This design was run with a modified .lib file in place of the original IHP SG13G2 PDK's. Gate delays, capacitances and power were changed (see the excerpt below), so these are not the results of the original IHP SG13G2. The PDK's .lef, .gds and wire RC files are unchanged.

## src/rtl/rr_arb_mux.sv

```systemverilog
// Multi-channel valid/ready arbiter (round-robin or fixed priority) that loads
// the winning channel's data and index into a one-entry registered output stage.
module rr_arb_mux #(
   parameter int WIDTH           = 32,
   parameter int INPUT_BUS_COUNT = 4,
   parameter int INDEX_WIDTH     = (INPUT_BUS_COUNT > 32'sd1) ? $clog2(INPUT_BUS_COUNT) : 32'sd1
) (
   input  logic                       clk,
   input  logic                       reset,
   input  logic                       priority_mode,
   input  logic [INPUT_BUS_COUNT-1:0] in_valid,
   input  logic [WIDTH-1:0]           input_busses [INPUT_BUS_COUNT],
   output logic [INPUT_BUS_COUNT-1:0] in_ready,
   output logic                       out_valid,
   input  logic                       out_ready,
   output logic [WIDTH-1:0]           selected_data,
   output logic [INDEX_WIDTH-1:0]     selected_index
);

   logic [INDEX_WIDTH-1:0]     rr_pointer_r;
   logic                       out_valid_r;
   logic [WIDTH-1:0]           data_r;
   logic [INDEX_WIDTH-1:0]     index_r;

   logic                       accept_s;
   logic                       found_s;
   logic                       hit_s;
   logic                       transfer_s;
   int                         start_s;
   int                         best_dist_s;
   logic [INDEX_WIDTH-1:0]     grant_idx_s;
   logic [INDEX_WIDTH-1:0]     next_ptr_s;
   logic [INPUT_BUS_COUNT-1:0] grant_s;
   logic [WIDTH-1:0]           win_data_s;

   // Distance of channel idx from the scan start, walking upward and wrapping.
   function automatic int ring_dist(input int idx, input int start);
      return (idx >= start) ? (idx - start) : (idx + INPUT_BUS_COUNT - start);
   endfunction

   // Arbitration: the requesting channel closest to the scan start wins.
   // Fixed priority is the same scan anchored at channel 0.
   always_comb begin
      start_s     = priority_mode ? 32'sd0 : int'(rr_pointer_r);
      best_dist_s = INPUT_BUS_COUNT;
      found_s     = 1'b0;
      hit_s       = 1'b0;
      grant_idx_s = '0;
      for (int i = 0; i < INPUT_BUS_COUNT; i++) begin
         hit_s       = in_valid[i] && (ring_dist(i, start_s) < best_dist_s);
         best_dist_s = hit_s ? ring_dist(i, start_s) : best_dist_s;
         grant_idx_s = hit_s ? INDEX_WIDTH'(i) : grant_idx_s;
         found_s     = found_s || hit_s;
      end
   end

   // One-hot grant vector and the matching data word (AND-OR mux).
   always_comb begin
      grant_s    = '0;
      win_data_s = '0;
      for (int i = 0; i < INPUT_BUS_COUNT; i++) begin
         grant_s[i] = found_s && (grant_idx_s == INDEX_WIDTH'(i));
         win_data_s = win_data_s | (input_busses[i] & {WIDTH{grant_s[i]}});
      end
   end

   // Handshake and next pointer value.
   always_comb begin
      accept_s   = !out_valid_r || out_ready;
      in_ready   = grant_s & {INPUT_BUS_COUNT{accept_s}};
      transfer_s = found_s && accept_s;
      if (grant_idx_s == INDEX_WIDTH'(INPUT_BUS_COUNT - 1)) begin
         next_ptr_s = '0;
      end else begin
         next_ptr_s = grant_idx_s + INDEX_WIDTH'(1'b1);
      end
   end

   // Output stage and round-robin pointer; reset discards any held word.
   always_ff @(posedge clk) begin
      if (reset) begin
         out_valid_r  <= 1'b0;
         data_r       <= '0;
         index_r      <= '0;
         rr_pointer_r <= '0;
      end else begin
         if (transfer_s) begin
            out_valid_r <= 1'b1;
            data_r      <= win_data_s;
            index_r     <= grant_idx_s;
         end else if (out_valid_r && out_ready) begin
            out_valid_r <= 1'b0;
         end
         // Fixed-priority transfers leave the rotation where it was.
         if (transfer_s && !priority_mode) begin
            rr_pointer_r <= next_ptr_s;
         end
      end
   end

   assign out_valid      = out_valid_r;
   assign selected_data  = data_r;
   assign selected_index = index_r;

endmodule

```

## config.mk

```make
export PLATFORM = ihp-sg13g2
export DESIGN_NAME = rr_arb_mux
export DESIGN_NICKNAME = d
export VERILOG_FILES = /design/src/rtl/rr_arb_mux.sv
export SDC_FILE = /design/constraint.sdc
export NUM_CORES = 1
export LEC_CHECK = 0
export BUFFER_PORTS_ARGS = -buffer_cell sg13g2_buf_4
export CORE_UTILIZATION = 50
export CTS_BUF_LIST = sg13g2_buf_4
export DETAILED_ROUTE_END_ITERATION = 7
export LIB_FILES = /design/modified/sg13g2_stdcell_typ_1p20V_25C.lib
export PLACE_DENSITY = 0.89
export SETUP_SLACK_MARGIN = 0.02
export SYNTH_ARGS = -nofsm -noshare
export SYNTH_HDL_FRONTEND = slang
export SYNTH_SLANG_ARGS = --single-unit
export TNS_END_PERCENT = 5
```

## constraint.sdc

```tcl
create_clock -name clk -period 2.17 [get_ports clk]
set_input_delay 0.1085 -clock clk [delete_from_list [all_inputs] [get_ports clk]]
set_output_delay 0.1085 -clock clk [all_outputs]
set_load 0.02 [all_outputs]
```

## ihp-sg13g2_excerpts/config.mk

```make
# Some lines of ihp-sg13g2/config.mk
# The design's config.mk overrides what is set with ?=.
export DONT_USE_CELLS += \
sg13g2_lgcp_1 \
sg13g2_sighold \
sg13g2_slgcp_1 \
sg13g2_dfrbp_2
export MIN_ROUTING_LAYER    ?= Metal2
export MAX_ROUTING_LAYER    ?= Metal5
```

## ihp-sg13g2_excerpts/tech.lef

```lef
# Some lines of ihp-sg13g2/lef/sg13g2_tech.lef
LAYER Metal1
  TYPE ROUTING ;
  DIRECTION HORIZONTAL ;
  PITCH 0.42 ;
  WIDTH 0.16 ;
END Metal1
LAYER Metal2
  TYPE ROUTING ;
  DIRECTION VERTICAL ;
  PITCH 0.48 ;
  WIDTH 0.20 ;
END Metal2
LAYER Metal3
  TYPE ROUTING ;
  DIRECTION HORIZONTAL ;
  PITCH 0.42 ;
  WIDTH 0.20 ;
END Metal3
LAYER Metal4
  TYPE ROUTING ;
  DIRECTION VERTICAL ;
  PITCH 0.48 ;
  WIDTH 0.20 ;
END Metal4
LAYER Metal5
  TYPE ROUTING ;
  DIRECTION HORIZONTAL ;
  PITCH 0.42 ;
  WIDTH 0.20 ;
END Metal5
# Some lines of ihp-sg13g2/lef/sg13g2_stdcell.lef
SITE CoreSite
  CLASS CORE ;
  SIZE 0.48 BY 3.78 ;
END CoreSite
```

## ihp-sg13g2_excerpts/setRC.tcl

```tcl
# Some lines of ihp-sg13g2/setRC.tcl
# kohm/um and pF/um, for estimates until the routed wires are extracted.
set_layer_rc -layer Metal2 -resistance 2.53519E-03 -capacitance 1.69121E-04
set_layer_rc -layer Metal3 -resistance 1.54329E-03 -capacitance 1.82832E-04
set_layer_rc -layer Metal4 -resistance 6.31424E-04 -capacitance 1.66454E-04
set_layer_rc -layer Metal5 -resistance 6.84051E-04 -capacitance 8.57431E-05
set_wire_rc -signal -resistance 2.07259E-03 -capacitance 1.73072E-04
set_wire_rc -clock -resistance 2.48603E-03 -capacitance 1.44812E-04
```

## ihp-sg13g2_excerpts/modified/cells.lib

```liberty
/* modified .lib: these are not the original PDK's values */
/* An excerpt, not the whole library; the values are the modified ones that the flow read. Cells:
   for some kinds of gate, the type with the most instances after synthesis of the first run. It
   also covers part of the worst setup path after synthesis of the first run. Delay tables are given
   for some arcs of that path, cut to the rows and columns near its slews and loads. Of an arc's
   conditions, only those that set its delay on the path are kept. The other tables are samples, cut
   to their first index points. Everything else is left out. */
/* /design/modified/sg13g2_stdcell_typ_1p20V_25C.lib (modified) */
library (sg13g2_stdcell_typ_1p20V_25C) {
  delay_model : table_lookup;
  capacitive_load_unit (1,pf);
  leakage_power_unit : "1pW";
  time_unit : "1ns";
  voltage_unit : "1V";
  nom_voltage : 1.2;
  power_lut_template (POWER_7x7ds1) {
    variable_1 : input_transition_time;
    variable_2 : total_output_net_capacitance;
  }
  lu_table_template (TIMING_DELAY_7x7ds1) {
    variable_1 : input_net_transition;
    variable_2 : total_output_net_capacitance;
  }
  power_lut_template (passive_POWER_7x1ds1) {
    variable_1 : input_transition_time;
  }
  cell (sg13g2_a221oi_1) {
    area : 14.5152;
    cell_leakage_power : 85.2422;
    pin (Y) {
      direction : "output";
      function : "!((A1*A2)+(B1*B2)+C1)";
      timing () {
        related_pin : "B1";
        timing_sense : negative_unate;
        timing_type : combinational;
        when : "(A1 * !A2 * B2 * !C1)";
        cell_fall (TIMING_DELAY_7x7ds1) {
          index_1 ("0.0186, 0.0966, 0.174");
          index_2 ("0.001, 0.0234");
          values ( \
            "0.0397579, 0.122272", \
            "0.0671946, 0.159094", \
            "0.0846596, 0.191591" \
          );
        }
      }
      internal_power () {
        related_pin : "C1";
        rise_power (POWER_7x7ds1) {
          index_1 ("0.0186, 0.0966, 0.174");
          index_2 ("0.001, 0.0234");
          values ( \
            "0.00299732, 0.00324862", \
            "0.00288208, 0.00305642", \
            "0.00299033, 0.0030604" \
          );
        }
      }
    }
    pin (A1) {
      direction : "input";
      capacitance : 0.00252157;
    }
    pin (A2) {
      direction : "input";
      capacitance : 0.0025521;
    }
    pin (B1) {
      direction : "input";
      capacitance : 0.00248585;
    }
    pin (B2) {
      direction : "input";
      capacitance : 0.0025675;
    }
    pin (C1) {
      direction : "input";
      capacitance : 0.00242752;
    }
  }
  cell (sg13g2_and3_1) {
    area : 12.7008;
    cell_leakage_power : 79.1975;
    pin (X) {
      direction : "output";
      function : "(A*B*C)";
      internal_power () {
        related_pin : "C";
        rise_power (POWER_7x7ds1) {
          index_1 ("0.0186, 0.0966, 0.174");
          index_2 ("0.001, 0.0234, 0.039");
          values ( \
            "0.00666686, 0.00690532, 0.00691581", \
            "0.0065226, 0.00676236, 0.00676988", \
            "0.00649727, 0.00667306, 0.00671372" \
          );
        }
      }
    }
    pin (A) {
      direction : "input";
      capacitance : 0.001775;
    }
    pin (B) {
      direction : "input";
      capacitance : 0.00176009;
    }
    pin (C) {
      direction : "input";
      capacitance : 0.00176574;
    }
  }
  cell (sg13g2_and4_1) {
    area : 14.5152;
    pin (X) {
      direction : "output";
      function : "(A*B*C*D)";
      timing () {
        related_pin : "B";
        timing_sense : positive_unate;
        timing_type : combinational;
        cell_rise (TIMING_DELAY_7x7ds1) {
          index_1 ("0.0186, 0.0966, 0.174");
          index_2 ("0.001, 0.0234");
          values ( \
            "0.141617, 0.233985", \
            "0.174321, 0.267005", \
            "0.200422, 0.294727" \
          );
        }
      }
    }
    pin (A) {
      direction : "input";
      capacitance : 0.00165884;
    }
    pin (B) {
      direction : "input";
      capacitance : 0.00174705;
    }
    pin (C) {
      direction : "input";
      capacitance : 0.00174383;
    }
    pin (D) {
      direction : "input";
      capacitance : 0.0017494;
    }
  }
  cell (sg13g2_buf_1) {
    area : 7.2576;
    cell_leakage_power : 63.9839;
    pin (X) {
      direction : "output";
      function : "A";
    }
    pin (A) {
      direction : "input";
      capacitance : 0.00178808;
    }
  }
  cell (sg13g2_buf_8) {
    area : 23.5872;
    pin (X) {
      direction : "output";
      function : "A";
      timing () {
        related_pin : "A";
        timing_sense : positive_unate;
        timing_type : combinational;
        cell_rise (TIMING_DELAY_7x7ds1) {
          index_1 ("0.0186, 0.0966");
          index_2 ("0.001, 0.1872");
          values ( \
            "0.0525182, 0.120988", \
            "0.0880578, 0.157633" \
          );
        }
      }
    }
    pin (A) {
      direction : "input";
      capacitance : 0.00676697;
    }
  }
  cell (sg13g2_dfrbpq_1) {
    area : 48.9888;
    cell_leakage_power : 581.988;
    pin (Q) {
      direction : "output";
      function : "IQ";
      timing () {
        related_pin : "CLK";
        timing_sense : non_unate;
        timing_type : rising_edge;
        cell_fall (TIMING_DELAY_7x7ds1) {
          index_1 ("0.0186, 0.0966");
          index_2 ("0.001, 0.0234, 0.039");
          values ( \
            "0.183599, 0.24885, 0.29004", \
            "0.228354, 0.293755, 0.335108" \
          );
        }
      }
    }
    pin (CLK) {
      direction : "input";
      capacitance : 0.00224344;
      internal_power () {
        rise_power (passive_POWER_7x1ds1) {
          index_1 ("0.0186, 0.0966");
          values ( \
            "0.0109363, 0.0105539" \
          );
        }
      }
    }
    pin (D) {
      direction : "input";
      capacitance : 0.00114989;
    }
    pin (RESET_B) {
      direction : "input";
      capacitance : 0.00412019;
    }
    ff (IQ,IQN) {
      clear : "RESET_B'";
      clocked_on : "CLK";
      next_state : "D";
    }
  }
  cell (sg13g2_inv_1) {
    area : 5.4432;
    cell_leakage_power : 42.2121;
    pin (Y) {
      direction : "output";
      function : "!(A)";
      timing () {
        related_pin : "A";
        timing_sense : negative_unate;
        timing_type : combinational;
        cell_rise (TIMING_DELAY_7x7ds1) {
          index_1 ("0.0186, 0.0966, 0.174");
          index_2 ("0.001, 0.0234");
          values ( \
            "0.0189195, 0.0781051", \
            "0.0366467, 0.117189", \
            "0.0455026, 0.148148" \
          );
        }
      }
    }
    pin (A) {
      direction : "input";
      capacitance : 0.0026954;
    }
  }
  cell (sg13g2_nand2b_1) {
    area : 9.072;
    cell_leakage_power : 127.332;
    pin (Y) {
      direction : "output";
      function : "!(!A_N*B)";
    }
    pin (A_N) {
      direction : "input";
      capacitance : 0.00201796;
    }
    pin (B) {
      direction : "input";
      capacitance : 0.00272283;
    }
  }
  cell (sg13g2_nand2b_2) {
    area : 14.5152;
    pin (Y) {
      direction : "output";
      function : "!(!A_N*B)";
      timing () {
        related_pin : "A_N";
        timing_sense : positive_unate;
        timing_type : combinational;
        cell_rise (TIMING_DELAY_7x7ds1) {
          index_1 ("0.0966, 0.174, 0.3294");
          index_2 ("0.001, 0.0468");
          values ( \
            "0.151313, 0.248544", \
            "0.188858, 0.287685", \
            "0.24335, 0.346" \
          );
        }
      }
    }
    pin (A_N) {
      direction : "input";
      capacitance : 0.00197971;
    }
    pin (B) {
      direction : "input";
      capacitance : 0.00505409;
    }
  }
  cell (sg13g2_nor2b_1) {
    area : 9.072;
    cell_leakage_power : 92.4832;
    pin (Y) {
      direction : "output";
      function : "!(A+!B_N)";
      timing () {
        related_pin : "B_N";
        timing_sense : positive_unate;
        timing_type : combinational;
        cell_fall (TIMING_DELAY_7x7ds1) {
          index_1 ("0.0186, 0.0966");
          index_2 ("0.001, 0.0234, 0.039");
          values ( \
            "0.0536251, 0.102756, 0.134603", \
            "0.0840147, 0.13422, 0.166138" \
          );
        }
      }
    }
    pin (A) {
      direction : "input";
      capacitance : 0.00198797;
    }
    pin (B_N) {
      direction : "input";
      capacitance : 0.00154083;
    }
  }
  cell (sg13g2_o21ai_1) {
    area : 9.072;
    cell_leakage_power : 139.304;
    pin (Y) {
      direction : "output";
      function : "!((A1+A2)*B1)";
      timing () {
        related_pin : "A1";
        timing_sense : negative_unate;
        timing_type : combinational;
        cell_rise (TIMING_DELAY_7x7ds1) {
          index_1 ("0.0186, 0.0966");
          index_2 ("0.001, 0.0234, 0.039");
          values ( \
            "0.0641678, 0.214682, 0.317745", \
            "0.0915344, 0.245791, 0.349125" \
          );
        }
      }
    }
    pin (A1) {
      direction : "input";
      capacitance : 0.00269724;
    }
    pin (A2) {
      direction : "input";
      capacitance : 0.00267248;
    }
    pin (B1) {
      direction : "input";
      capacitance : 0.0025677;
    }
  }
  cell (sg13g2_or2_1) {
    area : 9.072;
    cell_leakage_power : 64.3412;
    pin (X) {
      direction : "output";
      function : "(A+B)";
      timing () {
        related_pin : "A";
        timing_sense : positive_unate;
        timing_type : combinational;
        cell_rise (TIMING_DELAY_7x7ds1) {
          index_1 ("0.0186, 0.0966");
          index_2 ("0.001, 0.0234, 0.039");
          values ( \
            "0.0580577, 0.126011, 0.170747", \
            "0.0963363, 0.164829, 0.209619" \
          );
        }
      }
    }
    pin (A) {
      direction : "input";
      capacitance : 0.00239469;
    }
    pin (B) {
      direction : "input";
      capacitance : 0.00222821;
    }
  }
  cell (sg13g2_tiehi) {
    area : 7.2576;
    cell_leakage_power : 39.4849;
    pin (L_HI) {
      direction : "output";
      function : "1";
    }
  }
}
```

(results with the modified .lib)
# Word-level counts from Yosys, hierarchy flattened
# Cells that the tools add are included.
[word_totals]
ff_bits = 37
inputBits = 136
out_inout_bits = 39
[classes]
add_sub_neg = 9
order_cmp = 8
eq_ne = 3
n_mux = 14
bitwise = 8
n_reduce_logical = 19
[op_table]
columns = ["operator", "n"]
rows = [
  ["32-bit 2-to-1 mux", 7],
  ["32-bit AND", 4],
  ["32-bit < comparator", 3],
  ["32-bit OR", 3],
  ["32-bit by 4-bit < comparator with 1-bit output (second input constant)", 1],
  ["3-bit by 2-bit subtractor with 4-bit output (first input constant)", 4],
  ["1-bit logical AND", 11],
  ["2-bit 2-to-1 mux", 4],
  ["1-bit by 2-bit subtractor with 3-bit output (first input constant)", 2],
  ["2-bit by 2-bit subtractor with 3-bit output (first input constant)", 2],
  ["4-bit AND", 1],
  ["2-bit == test (second input constant)", 2],
  ["1-bit by 2-bit >= comparator with 1-bit output (first input constant)", 2],
  ["2-bit >= comparator (first input constant)", 2],
  ["1-bit logical OR", 4],
  ["1-bit 2-to-1 mux", 3],
  ["2-bit by 1-bit adder with 2-bit output (second input constant)", 1],
  ["2-bit by 1-bit == test with 1-bit output (second input constant)", 1],
  ["1-bit zero test", 2],
  ["2-bit zero test", 1],
  ["2-bit nonzero test", 1],
]

# Depth between registers and ports, before layout
# Gate-level depths: netlist of the first run.
[logic_depth]
depth_word = 21
mapped_depth = 9

# Least setup slack after synthesis of the first run
# No wires, ideal clock.
[synth_timing]
kind = "register to register"
from = "register rr_pointer_r[0]"
to = "register data_r[22] (netlist: selected_data[22])"
setup_ps = 159
arrival_time_ps = 1055
setup_slack_ps = 956
path_stages_with_launch = 9
n_path_buf = 2
period_less_slack_ps = 1214
cell_sequence = "dfrbpq_1 nor2b_1 a221oi_1 nand2b_2 and4_1 buf_8 buf_16 a221oi_1 a221oi_1"
[synth_via]
elab_chain_len = 21
[synth_lines]
columns = ["element", "line", "rtl"]
rows = [
  ["from (decl)", "20", "logic [INDEX_WIDTH-1:0] rr_pointer_r;"],
  ["from (signal assigned)", "96", "rr_pointer_r <= next_ptr_s;"],
  ["2-bit 2-to-1 mux *", "44", "start_s = priority_mode ? 32'sd0 : int'(rr_pointer_r);"],
  ["3-bit by 2-bit subtractor with 4-bit output, or another cell as far along", "38", "return (idx >= start) ? (idx - start) : (idx + INPUT_BUS_COUNT - start);"],
  ["32-bit 2-to-1 mux", "38", ""],
  ["32-bit by 4-bit < comparator with 1-bit output", "50", "hit_s = in_valid[i] && (ring_dist(i, start_s) < best_dist_s);"],
  ["1-bit logical AND", "50", ""],
  ["32-bit 2-to-1 mux", "51", "best_dist_s = hit_s ? ring_dist(i, start_s) : best_dist_s;"],
  ["32-bit < comparator", "50", ""],
  ["1-bit logical AND", "50", ""],
  ["[3 not listed]", "--", ""],
  ["32-bit 2-to-1 mux", "51", ""],
  ["32-bit < comparator", "50", ""],
  ["1-bit logical AND", "50", ""],
  ["2-bit 2-to-1 mux", "52", "grant_idx_s = hit_s ? INDEX_WIDTH'(i) : grant_idx_s;"],
  ["2-bit by 1-bit == test with 1-bit output or 2-bit zero test (tied branches)", "62", "grant_s[i] = found_s && (grant_idx_s == INDEX_WIDTH'(i));"],
  ["1-bit logical AND", "62", ""],
  ["32-bit AND", "63", "win_data_s = win_data_s | (input_busses[i] & {WIDTH{grant_s[i]}});"],
  ["32-bit OR (3 in series)", "63", ""],
  ["to (signal assigned)", "89", "data_r <= win_data_s;"],
  ["to (decl)", "22", "logic [WIDTH-1:0] data_r;"],
]
# Mark *: on every way between the ends. The rest lies on a longest branch, timed or not.
# A chain may end at the register's enable or synchronous reset.

# Worst setup path in the final report of the first run
[layout_timing]
from = "register rr_pointer_r[0]"
to = "register data_r[30] (netlist: selected_data[30])"
# The elaborated chain is that of the path after synthesis.

# The excerpt's cells in the synthesized netlist of the first run
[synth_cells_by_type]
columns = ["cell_type", "n", "area_um2"]
rows = [
  ["a221oi_1", 66, 958.0],
  ["dfrbpq_1", 37, 1812.6],
  ["inv_1", 37, 201.4],
  ["and3_1", 32, 406.4],
  ["buf_1", 13, 94.3],
  ["buf_8", 8, 188.7],
  ["nor2b_1", 7, 63.5],
  ["o21ai_1", 6, 54.4],
  ["nand2b_1", 2, 18.1],
  ["or2_1", 2, 18.1],
  ["and4_1", 1, 14.5],
  ["nand2b_2", 1, 14.5],
  ["tiehi", 1, 7.3],
  ["types not in the excerpt (13)", 67, 769.3],
  ["total", 280, 4621.2],
]

# Worst setup path after synthesis of the first run, arc by arc
# No wires, ideal clock.
[synth_launch]
kind = "register to register"
launch_clock_arrival_ns = 0.0000
[synth_arcs]
columns = ["cell_type", "pins", "edge_in_out", "input_slew_ns", "output_load_pF", "arc_delay_ns", "out_arrival_ns"]
rows = [
  ["dfrbpq_1", "CLK -> Q", "rise -> fall", 0.0000, 0.0095, 0.1976, 0.1976],
  ["nor2b_1", "B_N -> Y", "fall -> fall", 0.0461, 0.0051, 0.0734, 0.2710],
  ["a221oi_1", "A1 -> Y", "fall -> rise", 0.0289, 0.0040, 0.1200, 0.3910],
  ["nand2b_2", "A_N -> Y", "rise -> rise", 0.1044, 0.0103, 0.1750, 0.5659],
  ["and4_1", "B -> X", "rise -> rise", 0.0584, 0.0069, 0.1826, 0.7486],
  ["buf_8", "A -> X", "rise -> rise", 0.0598, 0.0485, 0.0889, 0.8374],
  ["buf_16", "A -> X", "rise -> rise", 0.0366, 0.0248, 0.0652, 0.9027],
  ["a221oi_1", "B1 -> Y", "rise -> fall", 0.0198, 0.0025, 0.0458, 0.9484],
  ["a221oi_1", "B2 -> Y", "fall -> rise", 0.0551, 0.0011, 0.1063, 1.0547],
]
[synth_path_end]
arrival_time_ns = 1.0547
required_ns = 2.0110
setup_slack_ns = 0.9563

(results with the modified .lib)
==> impl_metrics.py, run 1 <==
metrics = {
    "clock_network": {
        "cts_buffers": 9,
        "cts_setup_buffers": 0,
        "cts_root_buf": "buf_4",
        "clkSinkCount": 37,
        "clk_latency_ps": 200,
        "path_clk_slew_ps": 40,
        "htreeDepth": 3,
        "cts_resized": 0,
        "cts_tree": "built",
        "clock_path_buffers": 2,
        "hold_buffers": 0,
    },
    "floorplan": {
        "ioPinCount": 175,
        "coreArea_um2": 9030,
        "rows": 25,
        "die_x_um": 131,
        "die-area_um2": 17200,
        "die_y_um": 131,
        "start_util_pct": 51.2,
        "tap_cells": 0,
    },
    "timing": {
        "drv_fanout": 0,
        "slew_headroom_pct": 87.7,
        "max_clock_freq_mhz": 598,
        "finClkSkew_ps": 5.22,
        "finalSetupViolCount": 0,
        "slew_violations": 0,
        "setup_tns_ps": 0,
        "fin_crit_ps": 1670,
        "rsz0062_at_grt": "false",
        "tightest_slew_ps": 308,
        "hold_viol": 0,
        "worst_slack_ps": 499,
        "fin_crit_sh_pct": 77.0,
    },
    "route": {
        "wl_mm": 14.6,
        "dr.max_layer_used": "Metal4",
        "dr_wl_metal4_um": 545,
        "post_drt_wl_per_cell_um": 28.6,
        "wl_metal3_mm": 5.84,
        "drt_iter0_drc": 261,
        "metal2Wirelength_mm": 8.24,
        "vias": 2966,
        "drc_errors": 0,
        "first_pass_iters": 4,
        "detail-route-antenna-nets": 0,
        "vias_per_cell": 5.79,
    },
    "grt": {
        "grt_overflow": 0,
        "track_usage_pct": 11.4,
        "grt_max_degree": 9,
        "antenna_found_initial": 0,
        "grt_pass1_vias": 3009,
        "grt_first_pass_wirelength_mm": 21.5,
    },
    "run_status": {
        "outcome": "finished, final reports clean",
    },
    "yosys": {
        "synth_cell_type_count": 26,
        "synth_area_leaders": "dfrbpq_1 39%, a221oi_1 21%, and3_1 8.8%, a21oi_1 7.5%, inv_1 4.4%",
        "avgSynthCellArea_um2": 16.5,
        "synthesis.area_um2": 4620,
        "ys_top_cells_by_count": "66 x a221oi_1, 38 x a21oi_1, 37 x dfrbpq_1, 37 x inv_1, 32 x and3_1",
        "ys_warn_count": 1,
        "yosysTopAreaCell": "dfrbpq_1",
        "yosysSeqAreaShare_pct": 39.2,
        "synth_ff_type": "dfrbpq_1",
        "synth_cells": 280,
        "synth_most_common_cell": "a221oi_1",
        "synthDominantCellAreaShare_pct": 39.2,
        "synth.ff_latch_count": 37,
    },
    "worst_setup_path": {
        "worstPathRequired_ps": 2200,
        "path_class": "flop to flop",
        "arrival_ps": 1700,
        "cp_max_fo": 8,
        "critPathCaptureType": "flop",
        "start_kind": "flop",
    },
    "placement": {
        "io_buffers": 174,
        "dpl.hpwl_mm": 12.6,
        "dp_slack_ps": 446,
        "globalplace.congestion": 0.580,
    },
    "hold_path": {
        "hp-class": "input port to flop",
    },
    "job": {
        "drv_cap": 0,
    },
    "power": {
        "power.switching_w": 0.000348,
        "seq_power_share_pct": 64.1,
        "combPwrFrac_pct": 21.4,
        "p_clk_share_pct": 14.5,
        "p_int_w": 0.00123,
        "p_leak_nw": 113,
        "vdd_drop_max_mv": 2.13,
        "sw_frac_of_total_pct": 22.1,
        "p_per_area_nw_per_um2": 215,
    },
    "layout": {
        "diodes": 0,
        "synthToLayoutAreaGrowth_pct": 58.7,
        "drive_above_1_share_pct": 37.1,
        "fin_nets": 647,
        "fin_util_pct": 81.2,
    },
}
-- stage by stage --
stage | cell area (um2) | total power (W) | instances | hold WS, ps
finish | 7330 | 0.00157 | 512 | 49.9
global route | 7330 | 0.00164 | 512 | 27.6
CTS | 7330 | 0.00158 | 512 | 41.7
detailed placement | 7190 | 0.00135 | 500 | 251
global placement | 7190 | 0.00134 | 500 | 253
floorplan | 4880 | 0.00119 | 316 | 227
-- cells in the final DEF (no fill, tap or decap), drive strengths merged --
cell type	netlist	layout
nor2b	7	7
nor2	7	7
dfrbpq	37	37
a22oi	1	1
or3	1	1
and4	1	1
nand3	1	1
o21ai	6	6
nor4	1	1
and3	32	32
or2	2	2
buf	31	224
a221oi	66	66
nor3	4	4
a21oi	38	38
nand2b	3	3
and2	3	3
or4	1	1
tiehi	1	37
inv	37	40
-- kinds of logic after synthesis --
kind of cell,synth area share (%)
and+or+nand+nor,15.3
other,0.157
AOI/OAI and AO/OA,29.6
buffers and inverters,15.7
DFF,39.2
-- critical path, stage by stage, from the launching register on --
cell	delay, ps
dfrbpq_1	230
nor2b_1	80
a221oi_1	140
nand2b_2	190
and4_1	280
buf_1	190
buf_1	180
a221oi_1	90
a221oi_1	130
-- registers in the layout, summed over array words and instances (netlist names) --
name            cells
rr_pointer_r        2
out_valid           1
selected_index      2
selected_data      32
-- final cells by class --
type	instances	area, um2
timing repair buffer	215	2830
multi-input combinational	174	2080
sequential	37	1810
fill	384	1690
tie	37	269
inverter	37	201
clock buffer	9	131
clock inverter	3	16.3
-- power groups by stage --
| stage | Clock [W] | Combinational [W] | Sequential, W |
|---|---|---|---|
| 2_1_floorplan | 0 | 0.000141 | 0.00105 |
| 3_3_place_gp | 0 | 0.000320 | 0.00101 |
| 3_5_place_dp | 0 | 0.000333 | 0.00102 |
| 4_1_cts | 0.000232 | 0.000336 | 0.00101 |
| 5_1_grt | 0.000260 | 0.000371 | 0.00101 |
| 6_report | 0.000228 | 0.000337 | 0.00101 |
-- metal layers --
layer / vias to the layer above / global-route usage (%)
Metal4: 0 / 0
Metal2: 1337 / 32.0
Metal3: 98 / 15.8
Metal1: 1531 / -
Metal5: - / 0
-- path summary, 6_finish.rpt --
kind	start	to	slack, ps	cells after the start
max reg2reg	rr_pointer_r[0]$_SDFFE_PP0P_	selected_data[30]$_SDFFE_PP0P_	500	8
min	reset	selected_data[21]$_SDFFE_PP0P_	50	2
min reg2reg	selected_index[1]$_SDFFE_PP0P_	selected_index[1]$_SDFFE_PP0P_	320	2
max	rr_pointer_r[0]$_SDFFE_PP0P_	selected_data[30]$_SDFFE_PP0P_	500	8
Power figures use the tool's default switching activity.
==> inputs of run 2 (changes only) <==
- CORE_UTILIZATION: 50 -> 47
- PLACE_DENSITY: 0.89 -> 0.84
- clock period: 2.17 -> 1.55 ns (I/O delays scaled with it)
(results with the modified .lib)
==> impl_metrics.py, run 2 (synthesized netlist as in run 1, its figures left out) <==
metrics = {
    "run_status": {
        "outcome": "finished, final reports clean",
    },
    "timing": {
        "hold_viol": 0,
        "max_clock_freq_mhz": 690,
        "slew_violations": 0,
        "drv_fanout": 0,
        "fin_crit_sh_pct": 93.5,
        "finClkSkew_ps": 3.76,
        "finalSetupViolCount": 0,
        "rsz0062_at_grt": "true",
        "fin_crit_ps": 1450,
        "tightest_slew_ps": 183,
        "slew_headroom_pct": 92.7,
    },
    "layout": {
        "final_common_cell": "buf_4",
        "largest_register_ffs": 32,
        "diodes": 0,
        "fillCellCount": 396,
        "final_cell_mix": "184 x buf_4, 66 x a221oi_1, 40 x inv_1",
        "drive_above_1_share_pct": 40.0,
        "fin_util_pct": 80.3,
        "fin_nets": 662,
        "synthToLayoutAreaGrowth_pct": 62.3,
        "final_area_um2": 7500,
    },
    "grt": {
        "grt_max_degree": 9,
        "grt_overflow": 0,
        "grt_first_pass_wirelength_mm": 22.0,
        "track_usage_pct": 11.1,
        "grt_pass1_vias": 3102,
        "antenna_found_initial": 0,
    },
    "power": {
        "combPwrFrac_pct": 21.8,
        "p_clk_share_pct": 14.7,
        "seq_power_share_pct": 63.4,
        "vdd_drop_max_mv": 2.93,
        "p_int_w": 0.00173,
        "p_per_area_nw_per_um2": 297,
        "power.switching_w": 0.000501,
        "p_leak_nw": 122,
        "sw_frac_of_total_pct": 22.5,
    },
    "route": {
        "dr_wl_metal4_um": 522,
        "drt_iter0_drc": 213,
        "wl_metal3_mm": 6.16,
        "vias_per_cell": 5.69,
        "drc_errors": 0,
        "detail-route-antenna-nets": 0,
        "first_pass_iters": 5,
        "metal2Wirelength_mm": 8.11,
        "vias": 3000,
        "post_drt_wl_per_cell_um": 28.1,
        "wl_mm": 14.8,
    },
    "worst_setup_path": {
        "arrival_ps": 1480,
        "crit_path_cell_trace": "nand2b_2 -> buf_1 -> a22oi_1 -> or2_1 -> and4_1 -> buf_2 -> buf_4 -> a221oi_1 -> a221oi_1",
        "cp_max_fo": 8,
        "worstPathRequired_ps": 1580,
        "critPathCaptureType": "flop",
        "cp_slowest_cell": "dfrbpq_2",
        "slowest_delay_ps": 230,
        "path_class": "flop to flop",
        "crit_top_cell": "a221oi_1",
        "start_kind": "flop",
    },
    "floorplan": {
        "rows": 25,
        "die_y_um": 134,
        "tap_cells": 0,
        "coreArea_um2": 9340,
        "start_util_pct": 49.5,
        "die-area_um2": 18000,
        "ioPinCount": 175,
        "die_x_um": 134,
    },
    "clock_network": {
        "htreeDepth": 3,
        "clock_path_buffers": 2,
        "clkSinkCount": 37,
        "path_clk_slew_ps": 40,
        "cts_root_buf": "buf_4",
        "cts_tree": "built",
        "clk_latency_ps": 200,
        "cts_buffers": 9,
        "hold_buffers": 0,
    },
    "placement": {
        "globalplace.congestion": 0.593,
        "place_area_um2": 7270,
        "dpl.hpwl_mm": 12.6,
        "io_buffers": 174,
    },
    "hold_path": {
        "hp-class": "input port to flop",
    },
    "job": {
        "drv_cap": 0,
    },
}
[run 2: power by group through the flow]
stage	Clock, W	Combinational, W	Sequential (W)
after global placement	0	0.000462	0.00142
after CTS	0.000338	0.000478	0.00141
after floorplan	0	0.000197	0.00147
after global routing	0.000380	0.000537	0.00142
after detailed placement	0	0.000474	0.00142
final	0.000328	0.000486	0.00141
[run 2: what timing repair did]
item	CTS	global route
setup endpoints to repair	0	29
setup buffers	0	6
endpoints found under the hold margin	0	0
gates resized for setup	0	12
[run 2: layer usage]
| metal | vias to the layer above | GRT usage, % | share of wire (%) |
|---|---|---|---|
| Metal1 | 1557 | - | - |
| Metal2 | 1325 | 29.9 | 55 |
| Metal3 | 118 | 16.2 | 42 |
| Metal4 | 0 | 0 | 3.5 |
| Metal5 | - | 0 | 0 |
[run 2: per-stage QoR]
stage | setup slack [ps] | TNS, ps | hold WS, ps | cells | power [W]
3_5_place_dp | 87.2 | 0 | 234 | 509 | 0.00190
6_report | 101 | 0 | 27.0 | 527 | 0.00223
3_3_place_gp | 150 | 0 | 232 | 509 | 0.00188
4_1_cts | 44.6 | 0 | 19.1 | 521 | 0.00223
2_1_floorplan | 336 | 0 | 196 | 316 | 0.00166
5_1_grt | -0.459 | -0.459 | 10.2 | 527 | 0.00233
[run 2: layout make-up]
type	instances	area, um2	area share (%)
Clock buffer	9	131	1.74
Clock inverter	3	16.3	0.218
Inverter	37	201	2.68
Multi-Input combinational cell	174	2080	27.7
Sequential cell	37	1820	24.2
Tie cell	37	269	3.58
Timing Repair Buffer	230	2990	39.8
[run 2: worst max-delay path: cells and delay by family, from the launching register on]
| kind | cells | cell delay, ps |
|---|---|---|
| flip-flops | 1 | 230 |
| AO/OA/AOI/OAI | 3 | 300 |
| AND/OR/NAND/NOR | 3 | 440 |
| buffers and inverters | 3 | 310 |
[run 2: path summary, 6_finish.rpt]
kind	cells after the start	to	startpoint	slack, ps
worst min register to register	2	selected_data[19]$_SDFFE_PP0P_	selected_data[19]$_SDFFE_PP0P_	330
worst max register to register	9	selected_data[6]$_SDFFE_PP0P_	rr_pointer_r[0]$_SDFFE_PP0P_	100
worst max-delay path	9	selected_data[6]$_SDFFE_PP0P_	rr_pointer_r[0]$_SDFFE_PP0P_	100
worst min-delay path	2	rr_pointer_r[1]$_SDFFE_PP0P_	reset	30
==> inputs of run 3 (changes only) <==
- CAP_MARGIN: unset -> 20
- CORE_UTILIZATION: 47 -> 30
- CTS_BUF_LIST: sg13g2_buf_4 -> sg13g2_buf_8 sg13g2_buf_16
- PLACE_DENSITY: 0.84 -> unset
(results with the modified .lib)
==> impl_metrics.py, run 3 (synthesized netlist as in run 1, its figures left out) <==
metrics = {
    "layout": {
        "fin_nets": 660,
        "drive_above_1_share_pct": 38.3,
        "final_cell_mix": "176 x buf_4, 66 x a221oi_1, 44 x buf_1",
        "final_common_cell": "buf_4",
        "final_area_um2": 7550,
        "final_cells": 525,
        "fin_util_pct": 50.4,
        "diodes": 0,
        "largest_register_ffs": 32,
        "synthToLayoutAreaGrowth_pct": 63.3,
    },
    "floorplan": {
        "coreArea_um2": 15000,
        "start_util_pct": 30.9,
        "tap_cells": 0,
        "die_y_um": 159,
        "ioPinCount": 175,
        "die-area_um2": 25300,
        "die_x_um": 159,
        "rows": 32,
    },
    "grt": {
        "antenna_found_initial": 0,
        "grt_first_pass_wirelength_mm": 22.4,
        "grt_pass1_vias": 3127,
        "grt_max_degree": 9,
        "grt_overflow": 0,
        "track_usage_pct": 7.85,
    },
    "power": {
        "p_leak_nw": 352,
        "vdd_drop_max_mv": 5.74,
        "p_per_area_nw_per_um2": 316,
    },
    "route": {
        "drc_errors": 0,
        "wl_mm": 15.0,
        "dr.max_layer_used": "Metal4",
        "detail-route-antenna-nets": 0,
        "dr_wl_metal4_um": 250,
        "vias": 2942,
        "wl_metal3_mm": 6.67,
        "metal2Wirelength_mm": 8.09,
        "drt_iter0_drc": 184,
        "first_pass_iters": 4,
        "vias_per_cell": 5.60,
        "post_drt_wl_per_cell_um": 28.6,
    },
    "timing": {
        "fin_crit_ps": 1440,
        "finalSetupViolCount": 0,
        "drv_fanout": 0,
        "rsz0062_at_grt": "true",
        "fin_crit_sh_pct": 92.6,
        "slew_violations": 0,
        "max_clock_freq_mhz": 696,
        "hold_viol": 0,
        "setup_tns_ps": 0,
        "slew_headroom_pct": 92.9,
        "tightest_slew_ps": 179,
        "finClkSkew_ps": 3.82,
    },
    "clock_network": {
        "htreeDepth": 3,
        "clk_latency_ps": 150,
        "cts_root_buf": "buf_8",
        "clkSinkCount": 37,
        "cts_buffers": 9,
        "cts_tree": "built",
        "path_clk_slew_ps": 30,
        "clock_path_buffers": 2,
    },
    "placement": {
        "dp.cells": 510,
        "globalplace.congestion": 0.574,
        "io_buffers": 174,
        "place_area_um2": 7260,
        "dpl.hpwl_mm": 12.9,
    },
    "worst_setup_path": {
        "path_class": "flop to primary output",
        "cp_max_fo": 6,
        "start_kind": "flop",
        "worstPathRequired_ps": 1470,
        "critPathCaptureType": "primary output",
        "arrival_ps": 1360,
    },
    "job": {
        "drv_cap": 0,
    },
    "hold_path": {
        "hp-class": "input port to flop",
    },
    "run_status": {
        "outcome": "finished, final reports clean",
    },
}
## run 3: worst max-delay path, stage by stage (launching register included)
cell	delay (ps)
dfrbpq_1	220
nand2b_2	170
buf_1	80
a22oi_1	60
or2_1	80
and4_1	180
buf_4	110
buf_1	100
and2_1	110
buf_4	90
## run 3: timing repair
action	4_1_cts	5_1_grt
hold buffers	0	0
setup endpoints to repair	0	23
setup buffers	0	3
gates resized for setup	0	9
## run 3: final cells by class
cell class / count / area (um2)
inverters: 37 / 201
clock buffers: 9 / 212
repair buffers: 228 / 2950
fillers: 894 / 7430
flip-flops and latches: 37 / 1810
tie cells: 37 / 269
clock inverters: 3 / 16.3
multi-input cells: 174 / 2090
## run 3: stage by stage
| step | setup slack, ps | hold slack, ps | total power [W] |
|---|---|---|---|
| after floorplan | 336 | 196 | 0.00166 |
| after global placement | 150 | 215 | 0.00189 |
| after detailed placement | 90.5 | 217 | 0.00190 |
| after CTS | 57.3 | 54.4 | 0.00240 |
| after global routing | -15.0 | 51.1 | 0.00251 |
| final | 114 | 60.1 | 0.00238 |
## run 3: power by group
part,switching (W),total [W],internal [W]
Sequential,0.0000290,0.00142,0.00139
Clock,0.000247,0.000486,0.000238
Combinational,0.000261,0.000479,0.000218
Total,0.000538,0.00238,0.00184
## run 3: path summary, 6_finish.rpt
path / slack (ps) / depth (start not counted) / end / from
worst min register to register: 330 / 2 / selected_data[21]$_SDFFE_PP0P_ / selected_data[21]$_SDFFE_PP0P_
worst max register to register: 140 / 9 / selected_data[30]$_SDFFE_PP0P_ / rr_pointer_r[0]$_SDFFE_PP0P_
worst max-delay path: 110 / 9 / in_ready[0] / rr_pointer_r[0]$_SDFFE_PP0P_
worst min-delay path: 60 / 2 / selected_data[21]$_SDFFE_PP0P_ / reset
## run 3: routing by layer
metal | up-vias | track usage [%]
Metal2 | 1333 | 19.5
Metal1 | 1550 | -
Metal4 | 0 | 0
Metal3 | 59 | 12.6
Metal5 | - | 0
